$ cat src/rtl/obi_req_buffer.sv
// OBI request buffer: an in-order circular queue of DEPTH accepted core
// requests, replayed on the bus under gnt_i, with flush and occupancy status.
module obi_req_buffer #(
    parameter int unsigned ADDR_WIDTH = 32,
    parameter int unsigned DATA_WIDTH = 32,
    parameter int unsigned DEPTH      = 2,
    parameter int unsigned AFULL_TH   = DEPTH - 1
) (
    input  logic                          clk_i,
    input  logic                          rst_i,
    input  logic                          flush_i,
    input  logic                          req_i,
    input  logic [ADDR_WIDTH-1:0]         addr_i,
    input  logic                          we_i,
    input  logic [DATA_WIDTH/8-1:0]       be_i,
    input  logic [DATA_WIDTH-1:0]         wdata_i,
    output logic                          gnt_o,
    output logic                          req_o,
    output logic [ADDR_WIDTH-1:0]         addr_o,
    output logic                          we_o,
    output logic [DATA_WIDTH/8-1:0]       be_o,
    output logic [DATA_WIDTH-1:0]         wdata_o,
    input  logic                          gnt_i,
    output logic [$clog2(DEPTH+1)-1:0]    count_o,
    output logic                          empty_o,
    output logic                          afull_o
);

    localparam int unsigned BE_WIDTH = DATA_WIDTH / 8;
    localparam int unsigned CNT_W    = $clog2(DEPTH + 1);
    localparam int unsigned PTR_W    = (DEPTH > 1) ? $clog2(DEPTH) : 1;

    localparam logic [CNT_W-1:0] DEPTH_C    = CNT_W'(DEPTH);
    localparam logic [CNT_W-1:0] AFULL_C    = CNT_W'(AFULL_TH);
    localparam logic [PTR_W-1:0] PTR_LAST_C = PTR_W'(DEPTH - 1);

    if (DEPTH < 1 || DEPTH > 16) begin : g_bad_depth
        $error("obi_req_buffer: DEPTH must be in 1..16");
    end
    if (AFULL_TH < 1 || AFULL_TH > DEPTH) begin : g_bad_afull
        $error("obi_req_buffer: AFULL_TH must be in 1..DEPTH");
    end

    typedef struct packed {
        logic [ADDR_WIDTH-1:0] addr;
        logic                  we;
        logic [BE_WIDTH-1:0]   be;
        logic [DATA_WIDTH-1:0] wdata;
    } entry_t;

    entry_t             mem_q [DEPTH];
    logic [PTR_W-1:0]   wptr_q, wptr_d;
    logic [PTR_W-1:0]   rptr_q, rptr_d;
    logic [CNT_W-1:0]   count_q, count_d;
    logic               empty;
    logic               push;
    logic               pop;
    entry_t             head;

    // Wrap explicitly so non-power-of-two depths never index past the array.
    function automatic logic [PTR_W-1:0] next_ptr(input logic [PTR_W-1:0] p);
        return (p == PTR_LAST_C) ? '0 : p + PTR_W'(1);
    endfunction

    assign empty = (count_q == '0);
    assign pop   = req_o & gnt_i;
    // A full buffer can still accept when the head leaves in the same cycle.
    assign gnt_o = req_i & ~flush_i & ((count_q < DEPTH_C) | pop);
    assign push  = gnt_o;

    always_comb begin
        wptr_d  = wptr_q;
        rptr_d  = rptr_q;
        count_d = count_q;
        if (flush_i) begin
            wptr_d  = '0;
            rptr_d  = '0;
            count_d = '0;
        end else begin
            if (push) wptr_d = next_ptr(wptr_q);
            if (pop)  rptr_d = next_ptr(rptr_q);
            case ({push, pop})
                2'b10:   count_d = count_q + CNT_W'(1);
                2'b01:   count_d = count_q - CNT_W'(1);
                default: count_d = count_q;
            endcase
        end
    end

    // NOTE: state registers use non-blocking assignments so every flop samples pre-edge values.
    always_ff @(posedge clk_i or posedge rst_i) begin
        if (rst_i) begin
            wptr_q  <= '0;
            rptr_q  <= '0;
            count_q <= '0;
        end else begin
            wptr_q  <= wptr_d;
            rptr_q  <= rptr_d;
            count_q <= count_d;
        end
    end

    // NOTE: storage is deliberately not reset; the output mux masks it while empty.
    always_ff @(posedge clk_i) begin
        if (push) begin
            mem_q[wptr_q] <= '{addr: addr_i, we: we_i, be: be_i, wdata: wdata_i};
        end
    end

    assign head    = mem_q[rptr_q];
    assign req_o   = ~empty;
    assign addr_o  = empty ? '0 : head.addr;
    assign we_o    = empty ? 1'b0 : head.we;
    assign be_o    = empty ? '0 : head.be;
    assign wdata_o = empty ? '0 : head.wdata;

    assign count_o = count_q;
    assign empty_o = empty;
    assign afull_o = (count_q >= AFULL_C);

endmodule

$ cat config.mk
export PLATFORM = ihp-sg13g2
export DESIGN_NAME = obi_req_buffer
export DESIGN_NICKNAME = d
export VERILOG_FILES = /design/src/rtl/obi_req_buffer.sv
export SDC_FILE = /design/constraint.sdc
export NUM_CORES = 1
export LEC_CHECK = 0
export BUFFER_PORTS_ARGS = -buffer_cell sg13g2_buf_2
export CORE_MARGIN = 24
export CORE_UTILIZATION = 59
export CTS_CLUSTER_DIAMETER = 100
export DETAILED_ROUTE_END_ITERATION = 8
export PLACE_DENSITY_LB_ADDON = 0.08
export SETUP_SLACK_MARGIN = 0.2
export SYNTH_ARGS = -nofsm -noshare
export SYNTH_HDL_FRONTEND = slang
export SYNTH_SLANG_ARGS = --single-unit
$ cat constraint.sdc
create_clock -name clk_i -period 2 [get_ports clk_i]
set_clock_uncertainty 0.1 [all_clocks]
set_input_delay 0.1 -clock clk_i [delete_from_list [all_inputs] [get_ports clk_i]]
set_output_delay 0.1 -clock clk_i [all_outputs]
set_load 0.02 [all_outputs]
==> results of run 1 <==
-- power by group --
| group | switching [uW] | internal, uW |
|---|---|---|
| registers | 262 | 4720 |
| logic | 534 | 688 |
| clock network | 1030 | 2390 |
| total | 1830 | 7800 |
-- layout by cell type (no fill, tap or decap) --
cell type        n
buf_2          161
dfrbpq_1       142
mux2_1         139
tiehi          138
dlygate4sd3_1   74
nand2b_1        73
a21oi_1         72
nand2_1         69
buf_1           51
buf_8           34
inv_1           16
buf_16          16
nor2b_1          3
o21ai_1          2
and2_1           2
xor2_1           1
nor2_1           1
nor2b_2          1
and3_1           1
a21o_1           1
a22oi_1          1
or2_1            1
inv_4            1
nand3_1          1
-- metrics by stage --
stage          area, um2  std cells  util [%]  total power [uW]
2_1_floorplan      13000        694         -              5700
6_report           17100       1001      85.8              9630
3_5_place_dp       14300        863      71.7              6080
5_1_grt            17100       1001      85.8              9950
4_1_cts            17100       1000      85.7              9580
3_3_place_gp       14300        863      71.7              6020
-- layout make-up --
| class | count | area (um2) |
|---|---|---|
| multi-input cells | 368 | 4490 |
| clock buffers | 49 | 1500 |
| inverters | 3 | 21.8 |
| flip-flops and latches | 142 | 6960 |
| tie cells | 138 | 1000 |
| clock inverters | 14 | 76.2 |
| repair buffers | 287 | 3060 |
| fillers | 639 | 2830 |
-- critical path, stage by stage (launching register included) --
cell      delay, ps
dfrbpq_1        190
buf_2           130
or2_1           130
inv_4            80
buf_8           100
buf_1           150
buf_1           120
a21oi_1         100
buf_2           130
-- flip-flops by register name, summed over array words and instances, names as in the netlist --
signal,flops
count_o,2
mem_q,138
rptr_q,1
wptr_q,1
-- per-layer routing --
layer / routed length [um] / vias up / part of all wire (%) / global-route usage, %
Metal1: - / 2744 / - / -
Metal2: 15700 / 2436 / 58 / 27.5
Metal3: 10600 / 126 / 39 / 14.2
Metal4: 850 / 0 / 3.1 / 0.0736
Metal5: 0 / - / 0 / 0
-- worst max path at each step --
stage / slack, ps / cells past startpoint / endpoint
floorplan: 830 / 6 / addr_o[24]
global placement: 470 / 7 / mem_q[1][40]
detailed placement: 410 / 7 / mem_q[1][8]
CTS: 210 / 8 / wdata_o[12]
global route: 170 / 8 / wdata_o[30]
finish: 280 / 8 / wdata_o[30]
-- cell families after synthesis --
kind of cell	Yosys count
buffers and inverters	46
AO/OA/AOI/OAI	76
other	1
multiplexers	139
flip-flops	142
AND/OR/NAND/NOR	152
XOR/XNOR	1
-- timing repair --
action / 4_1_cts / 5_1_grt
setup buffers: 0 / 1
pin swaps: 0 / 1
resized for setup: 1 / 7
cloned: 0 / 0
endpoints found under the setup margin: 12 / 31
hold buffers: 74 / 0
hold endpoints to repair: 146 / 0
==> reports/metrics.csv, run 1 <==
stage,metric,value,unit
outcome,status,finished with violations,
outcome,failing checks,fanout limit,
clock_tree,Worst-Skew Late Latency,360,ps
sta,worst setup margin,279,ps
placement,DP HPWL,18.4,mm
synthesis,Ys Warns,1,
synthesis,ys flop type,dfrbpq_1,
power_and_ir_drop,Worst VDD drop,17.6,mV
cells_and_area,share of post-route cells with drive strength above 1,21.3,%
worst_hold_path,Hold Crit Depth,3,
synthesis,largest family of logic cells by synthesized area,multiplexers,
synthesis,multiplexer share of the synthesized area,20.9,%
die,std cell rows,37,
detailed_routing,Detail Route Antenna Nets,0,
global_route,initial antenna violation count,0,
synthesis,Post-Syn Instances,557,
synthesis,synthesis-stage register bit count,142,
cells_and_area,P&R area growth vs syn,42.0,%
critical_path,RR Endpoint,mem_q[1][39],
sta,Setup TNS,0,ps
critical_path,crit path from,count_o[1],
worst_hold_path,Worst Min Path Start,flush_i,
placement,routability cong.,0.552,
sta,# setup viols final,0,
detailed_routing,Pre-antenna DRT Iters,5,
global_route,vias in the first global route,5749,
run,Max-Cap Viols,0,
sta,Achievable Freq,581,MHz
sta,pins over their fanout limit,1,
critical_path,kind of critical path,flop to primary output,
sta,relative slew slack,88.8,%
critical_path,CP arrival,1520,ps
clock_tree,CTS Buf Count,49,
critical_path,Critical R2R Launch,count_o[1],
clock_tree,CTS root buf,buf_8,
sta,Tcrit/Tclk final,86.0,%
detailed_routing,initial DRC count,297,
global_route,total grt overflow,0,
synthesis,cell taking the most area after synthesis,dfrbpq_1,
die,I/O Pins,149,
cells_and_area,fin nets,1063,
sta,Tmin final,1720,ps
power_and_ir_drop,LEAKAGE,0.344,uW
clock_tree,H-tree Lvls,5,
critical_path,CP max FO,8,
global_route,Global Route Usage Sum,10.1,%
sta,final number of hold-violating endpoints,0,
die,Initial Utilization,60.4,%
synthesis,sequential cell area fraction in the yosys report,57.7,%
synthesis,Compound-Gate Fraction of Synth Area,5.77,%
clock_tree,clock-pin slew on the worst setup and hold paths,20,ps
detailed_routing,overall routed net length,27.2,mm
worst_hold_path,Worst Hold End,count_o[1],
sta,"Slew Viols, Final",0,
synthesis,Netlist Area Pre-Place,0.0120,mm2
synthesis,synth cell count leaders,"dfrbpq_1, mux2_1, nand2b_1, a21oi_1, nand2_1",
clock_tree,Max Root-Sink Buffers,3,
power_and_ir_drop,pwr dens,562,mW/mm2
global_route,global-route wire length before repair,41.4,mm
die,n_taps,0,
critical_path,r2r setup slk,370,ps
synthesis,Synth area leaders,"dfrbpq_1, mux2_1, nand2b_1",
critical_path,R2R depth,7,
clock_tree,CTS tree,done,
placement,I/O Buffers,148,
synthesis,simple logic cell fraction of the synthesized area,10.5,%
die,die area,0.0364,mm2
detailed_routing,DRC violations left,0,
placement,Placement Setup Slack,414,ps
worst_hold_path,Hold Path Class,primary input to flop,
critical_path,CP required,1800,ps
synthesis,post-synthesis xor/xnor area fraction,0.120,%
die,die width,191,um
cells_and_area,diode count,0,
detailed_routing,DR vias,5306,
critical_path,crit end category,primary output,
sta,hold_ws,160,ps
detailed_routing,detailed-route wire length per cell,27.1,um
sta,RSZ-0062 raised after global routing,false,
sta,worst slew pin tran,281,ps
synthesis,count of cell types in the netlist,23,
die,Die Y,191,um
global_route,pin count of the biggest net entering global routing,17,
clock_tree,clock sink total,142,
die,core area,0.0199,mm2
synthesis,most common cell in the netlist,dfrbpq_1,
critical_path,Startpoint Class,flop,
synthesis,top cell type's share of synthesized area,57.7,%
synthesis,Mean Syn Cell Area,21.6,um2
detailed_routing,vias per cell,5.30,
(Power assumes the default switching activity.)
==> inputs of run 2 (changes only) <==
Settings changed: CORE_UTILIZATION 59 to 55.
Clock period 2 ns to 1.9 ns, I/O delays scaled along.
==> run 2 against run 1 <==
Net effect:
- the run still ends with fanout limit unresolved
- via count fell by 3.4%
- total power rose by 4.7%
- worst hold slack improved by 11 ps
- worst setup slack improved by 83 ps
- count of clock-buffer cells in the layout did not move
- cell area rose by 0.27%
- highest routed layer is now Metal5
==> reports/metrics.csv, run 2 (synthesis results as in run 1) <==
stage,metric,value,unit,change
cells_and_area,Top reg by flops,mem_q,,
critical_path,R2R depth,5,,-2
placement,routability cong.,0.551,,about the same
critical_path,RR Endpoint,mem_q[1][48],,
critical_path,Startpoint Class,flop,,
power_and_ir_drop,pwr dens,588,mW/mm2,+4.5%
placement,Placement Setup Slack,461,ps,+46.2 ps
cells_and_area,Filler Cells Inserted,792,,+24%
sta,Tcrit/Tclk final,80.9,%,
cells_and_area,final core occ,80.8,%,-5.0 points
critical_path,CP max FO,8,,unchanged
placement,DP HPWL,18.5,mm,+0.47%
power_and_ir_drop,LEAKAGE,0.412,uW,+20%
cells_and_area,max reg flops,138,,unchanged
clock_tree,clock-pin slew on the worst setup and hold paths,30,ps,about the same
cells_and_area,"commonest non-fill, non-tap cell in the layout",buf_2,,
sta,RSZ-0062 raised after global routing,false,,
cells_and_area,share of post-route cells with drive strength above 1,21.5,%,+0.24 points
worst_hold_path,Hold Path Class,primary input to flop,,
critical_path,kind of critical path,flop to primary output,,
sta,worst slew pin tran,249,ps,-31.3 ps
global_route,global-route wire length before repair,38.8,mm,-6.2%
clock_tree,clock sink total,142,,unchanged
global_route,pin count of the biggest net entering global routing,17,,unchanged
clock_tree,CTS tree,done,,
detailed_routing,vias per cell,5.11,,-3.6%
global_route,total grt overflow,0,,unchanged
clock_tree,Worst-Skew Late Latency,360,ps,about the same
sta,relative slew slack,90.0,%,+1.2 points
sta,"Slew Viols, Final",0,,unchanged
sta,worst setup margin,363,ps,+83.1 ps
die,Initial Utilization,56.7,%,-3.7 points
clock_tree,CTS root buf,buf_8,,
critical_path,Setup crit end,addr_o[7],,
outcome,failing checks,fanout limit,,
cells_and_area,fin nets,1066,,+0.28%
critical_path,CP required,1700,ps,-100 ps
global_route,vias in the first global route,5564,,-3.2%
sta,Setup TNS,0,ps,unchanged
critical_path,CP arrival,1340,ps,-180 ps
detailed_routing,initial DRC count,248,,-16%
sta,final number of hold-violating endpoints,0,,unchanged
detailed_routing,Detail Route Antenna Nets,0,,unchanged
clock_tree,CTS Buf Count,49,,unchanged
global_route,initial antenna violation count,0,,unchanged
sta,# setup viols final,0,,unchanged
die,std cell rows,38,,+2.7%
outcome,status,finished with violations,,
critical_path,r2r setup slk,500,ps,+130 ps
detailed_routing,DR vias,5128,,-3.4%
die,n_taps,0,,unchanged
global_route,Global Route Usage Sum,8.76,%,-1.3 points
detailed_routing,detailed-route wire length per cell,25.0,um,-7.7%
die,Die Y,196,um,+2.7%
power_and_ir_drop,Worst VDD drop,5.54,mV,-69%
die,I/O Pins,149,,unchanged
detailed_routing,Pre-antenna DRT Iters,4,,-1
detailed_routing,DRC violations left,0,,unchanged
critical_path,Critical R2R Launch,count_o[1],,
die,die area,0.0384,mm2,+5.4%
cells_and_area,most frequent cells in the layout,"buf_2, dfrbpq_1, mux2_1, tiehi, dlygate4sd3_1",,
cells_and_area,P&R area growth vs syn,42.4,%,
critical_path,crit path from,count_o[1],,
sta,Tmin final,1540,ps,
detailed_routing,overall routed net length,25.1,mm,-7.4%
critical_path,crit end category,primary output,,
die,core area,0.0212,mm2,+6.5%
cells_and_area,diode count,0,,unchanged
sta,Achievable Freq,650,MHz,
run,Max-Cap Viols,0,,unchanged
clock_tree,H-tree Lvls,5,,unchanged
die,die width,196,um,+2.7%
placement,I/O Buffers,148,,unchanged
sta,pins over their fanout limit,1,,unchanged
clock_tree,Max Root-Sink Buffers,3,,unchanged
## run 2: cell type report
cell class / count / area, um2 / share of cell area (%)
tie: 138 / 1000 / 5.84
inverter: 3 / 18.1 / 0.106
multi-input combinational: 368 / 4490 / 26.2
clock buffer: 49 / 1500 / 8.77
sequential: 142 / 6960 / 40.6
clock inverter: 14 / 76.2 / 0.444
timing repair buffer: 290 / 3110 / 18.1
## run 2: through the flow
step                      area, um2  hold slack, ps  power (uW)  instances
after floorplan               13000            47.7        6000        694
after global placement        14300             146        6340        867
after detailed placement      14300             158        6410        867
after CTS                     17100             151       10100       1004
after global routing          17200             159       10400       1004
final                         17200             171       10100       1004
## run 2: worst max-delay path: stages, from the launching register on
cell and delay, ps:
dfrbpq_1 180, buf_2 120, or2_1 130, inv_2 70
buf_4 110, buf_2 120, a21oi_1 110, buf_2 130
## run 2: worst min path at each step
stage,endpoint,slack [ps],cells after the start,start
after CTS,rptr_q,150,3,flush_i
after floorplan,count_o[0],50,1,flush_i
after global routing,count_o[1],160,3,flush_i
after global placement,count_o[0],150,2,flush_i
final,count_o[1],170,3,flush_i
after detailed placement,count_o[0],160,2,flush_i
## run 2: report_power, final
| group | switching [uW] | internal [uW] |
|---|---|---|
| sequential | 259 | 4970 |
| clock | 1070 | 2510 |
| combinational | 541 | 729 |
| total | 1870 | 8210 |
## run 2: routing by layer
layer,up-vias,global-route usage (%),wire length (um)
Metal1,2759,-,-
Metal2,2313,23.1,14400
Metal3,54,13.1,10400
Metal4,2,0,391
Metal5,-,0,12
## run 2: repair_timing
| item | in CTS | in global routing |
|---|---|---|
| gates resized for setup | 8 | 9 |
| hold buffers | 74 | 0 |
| pin swaps | 0 | 0 |
| endpoints found under the setup margin | 36 | 59 |
| endpoints found under the hold margin | 146 | 0 |
| setup buffers | 0 | 0 |
==> inputs of run 3 (changes only) <==
Settings changed: CORE_UTILIZATION 55 to 50.
Clock period 1.9 ns to 1.3 ns, I/O delays scaled along.
==> run 3 against run 2 <==
Net effect:
- total power increased by 59%
- cell area increased by 23%
- critical path depth fell by 1
- critical path type unchanged
- global-route usage is 0.33 points higher
- highest routed layer is now Metal4
- non-clock buffer count increased by 38
- clock power grew 49%
- the flow finishes with violations (fanout limit, setup timing)
- sequential share of layout area down 7.5 points
==> reports/metrics.csv, run 3 (synthesis results as in run 1) <==
stage,metric,value,unit,change
outcome,status,finished with violations,,
outcome,failing checks,"fanout limit, setup timing",,
detailed_routing,DR vias,5736,,+12%
die,die area,0.0413,mm2,+7.5%
critical_path,CP max FO,8,,unchanged
cells_and_area,P&R area growth vs syn,75.0,%,
critical_path,CP arrival,1180,ps,-160 ps
sta,"Slew Viols, Final",0,,unchanged
detailed_routing,Detail Route Antenna Nets,0,,unchanged
run,Max-Cap Viols,0,,unchanged
detailed_routing,Pre-antenna DRT Iters,4,,unchanged
sta,Tcrit/Tclk final,104,%,
die,I/O Pins,149,,unchanged
critical_path,kind of critical path,flop to primary output,,
detailed_routing,detailed-route wire length per cell,31.4,um,+26%
sta,worst setup margin,-45.8,ps,-408 ps
cells_and_area,area occupied by multi-input gates,0.00491,mm2,+9.3%
detailed_routing,overall routed net length,32.7,mm,+30%
sta,Setup TNS,-402,ps,-402 ps
die,n_taps,0,,unchanged
die,die width,203,um,+3.7%
die,std cell rows,40,,+5.3%
sta,relative slew slack,93.0,%,+3.0 points
sta,RSZ-0062 raised after global routing,true,,
global_route,Global Route Usage Sum,9.09,%,+0.33 points
cells_and_area,Top reg by flops,mem_q,,
critical_path,CP required,1130,ps,-570 ps
global_route,vias in the first global route,5903,,+6.1%
cells_and_area,fin nets,1104,,+3.6%
detailed_routing,DRC violations left,0,,unchanged
die,Die Y,203,um,+3.7%
clock_tree,CTS Buf Count,49,,unchanged
placement,DP HPWL,18.4,mm,-0.48%
clock_tree,H-tree Lvls,5,,unchanged
placement,DP Cell Count,864,,-0.35%
cells_and_area,Layout Cells excl Fill,1042,,+3.8%
cells_and_area,most frequent cells in the layout,"mux2_1, dfrbpq_1, tiehi, buf_8, buf_2",,
critical_path,crit end category,primary output,,
clock_tree,CTS tree,done,,
cells_and_area,diode count,0,,unchanged
sta,pins over their fanout limit,1,,unchanged
clock_tree,Max Root-Sink Buffers,3,,unchanged
sta,worst slew pin tran,175,ps,-74.2 ps
cells_and_area,FF/Latch Area,0.00696,mm2,about the same
worst_hold_path,Hold Path Class,primary input to flop,,
clock_tree,CTS root buf,buf_8,,
clock_tree,clock-pin slew on the worst setup and hold paths,30,ps,about the same
detailed_routing,initial DRC count,267,,+7.7%
detailed_routing,vias per cell,5.50,,+7.8%
placement,routability cong.,0.547,,-0.73%
clock_tree,clock sink total,142,,unchanged
cells_and_area,Filler Cells Inserted,559,,-29%
die,Initial Utilization,51.4,%,-5.3 points
global_route,total grt overflow,0,,unchanged
power_and_ir_drop,LEAKAGE,0.453,uW,+9.9%
sta,# setup viols final,18,,+18
global_route,pin count of the biggest net entering global routing,17,,unchanged
power_and_ir_drop,pwr dens,759,mW/mm2,+29%
sta,final number of hold-violating endpoints,0,,unchanged
die,core area,0.0234,mm2,+10%
sta,Achievable Freq,743,MHz,
sta,Tmin final,1350,ps,
global_route,global-route wire length before repair,43.0,mm,+11%
cells_and_area,max reg flops,138,,unchanged
global_route,initial antenna violation count,0,,unchanged
power_and_ir_drop,Worst VDD drop,14.7,mV,+170%
clock_tree,Worst-Skew Late Latency,370,ps,about the same
critical_path,Startpoint Class,flop,,
cells_and_area,share of post-route cells with drive strength above 1,35.7,%,+14 points
placement,I/O Buffers,148,,unchanged
[run 3: final timing paths]
kind,cells past startpoint,slack [ps],end,startpoint
worst max-delay path,6,-50,wdata_o[13],rptr_q
max in group asynchronous,3,800,count_o[0],rst_i
worst min register to register,1,220,mem_q[1][56],mem_q[1][56]
worst max register to register,7,90,mem_q[0][46],count_o[1]
min in group asynchronous,3,280,wptr_q,rst_i
worst min-delay path,3,160,mem_q[0][43],addr_i[6]
[run 3: final cells by class]
class,instances,area share [%]
clock buffer,49,7.13
tie,138,4.75
timing repair buffer,328,31.4
clock inverter,14,0.361
multi-input combinational,368,23.3
inverter,3,0.103
sequential,142,33.0
[run 3: repair_timing]
item | in CTS | in global routing
endpoints found under the hold margin | 146 | 0
setup buffers | 21 | 21
gates resized for setup | 241 | 120
pin swaps | 57 | 8
setup endpoints to repair | 181 | 210
hold buffers | 73 | 0
[run 3: critical path, cell delays in order (launching register included)]
cell and delay [ps]:
dfrbpq_2 210, buf_16 100, buf_16 90, buf_16 70, nand2b_2 120, a21oi_2 110, buf_8 100
[run 3: through the flow]
stage	area [um2]	setup WS [ps]	hold slack, ps	util (%)	total power, uW
floorplan	13000	213	17.7	-	8780
global placement	14500	136	119	61.8	9320
detailed placement	14500	107	129	61.8	9390
CTS	19700	-14.1	97.2	83.9	15500
global route	21100	-135	131	90.0	16500
finish	21100	-45.8	159	90.0	16000
[run 3: power by group]
part / switching [uW] / internal, uW
Combinational: 1120 / 1850
Sequential: 436 / 7270
Clock: 1670 / 3680
[run 3: per-layer routing]
layer,GRT usage [%],vias up,routed length [um]
Metal1,-,2837,-
Metal2,24.0,2758,19400
Metal3,13.3,141,12100
Metal4,0.254,0,1180
Metal5,0,-,0
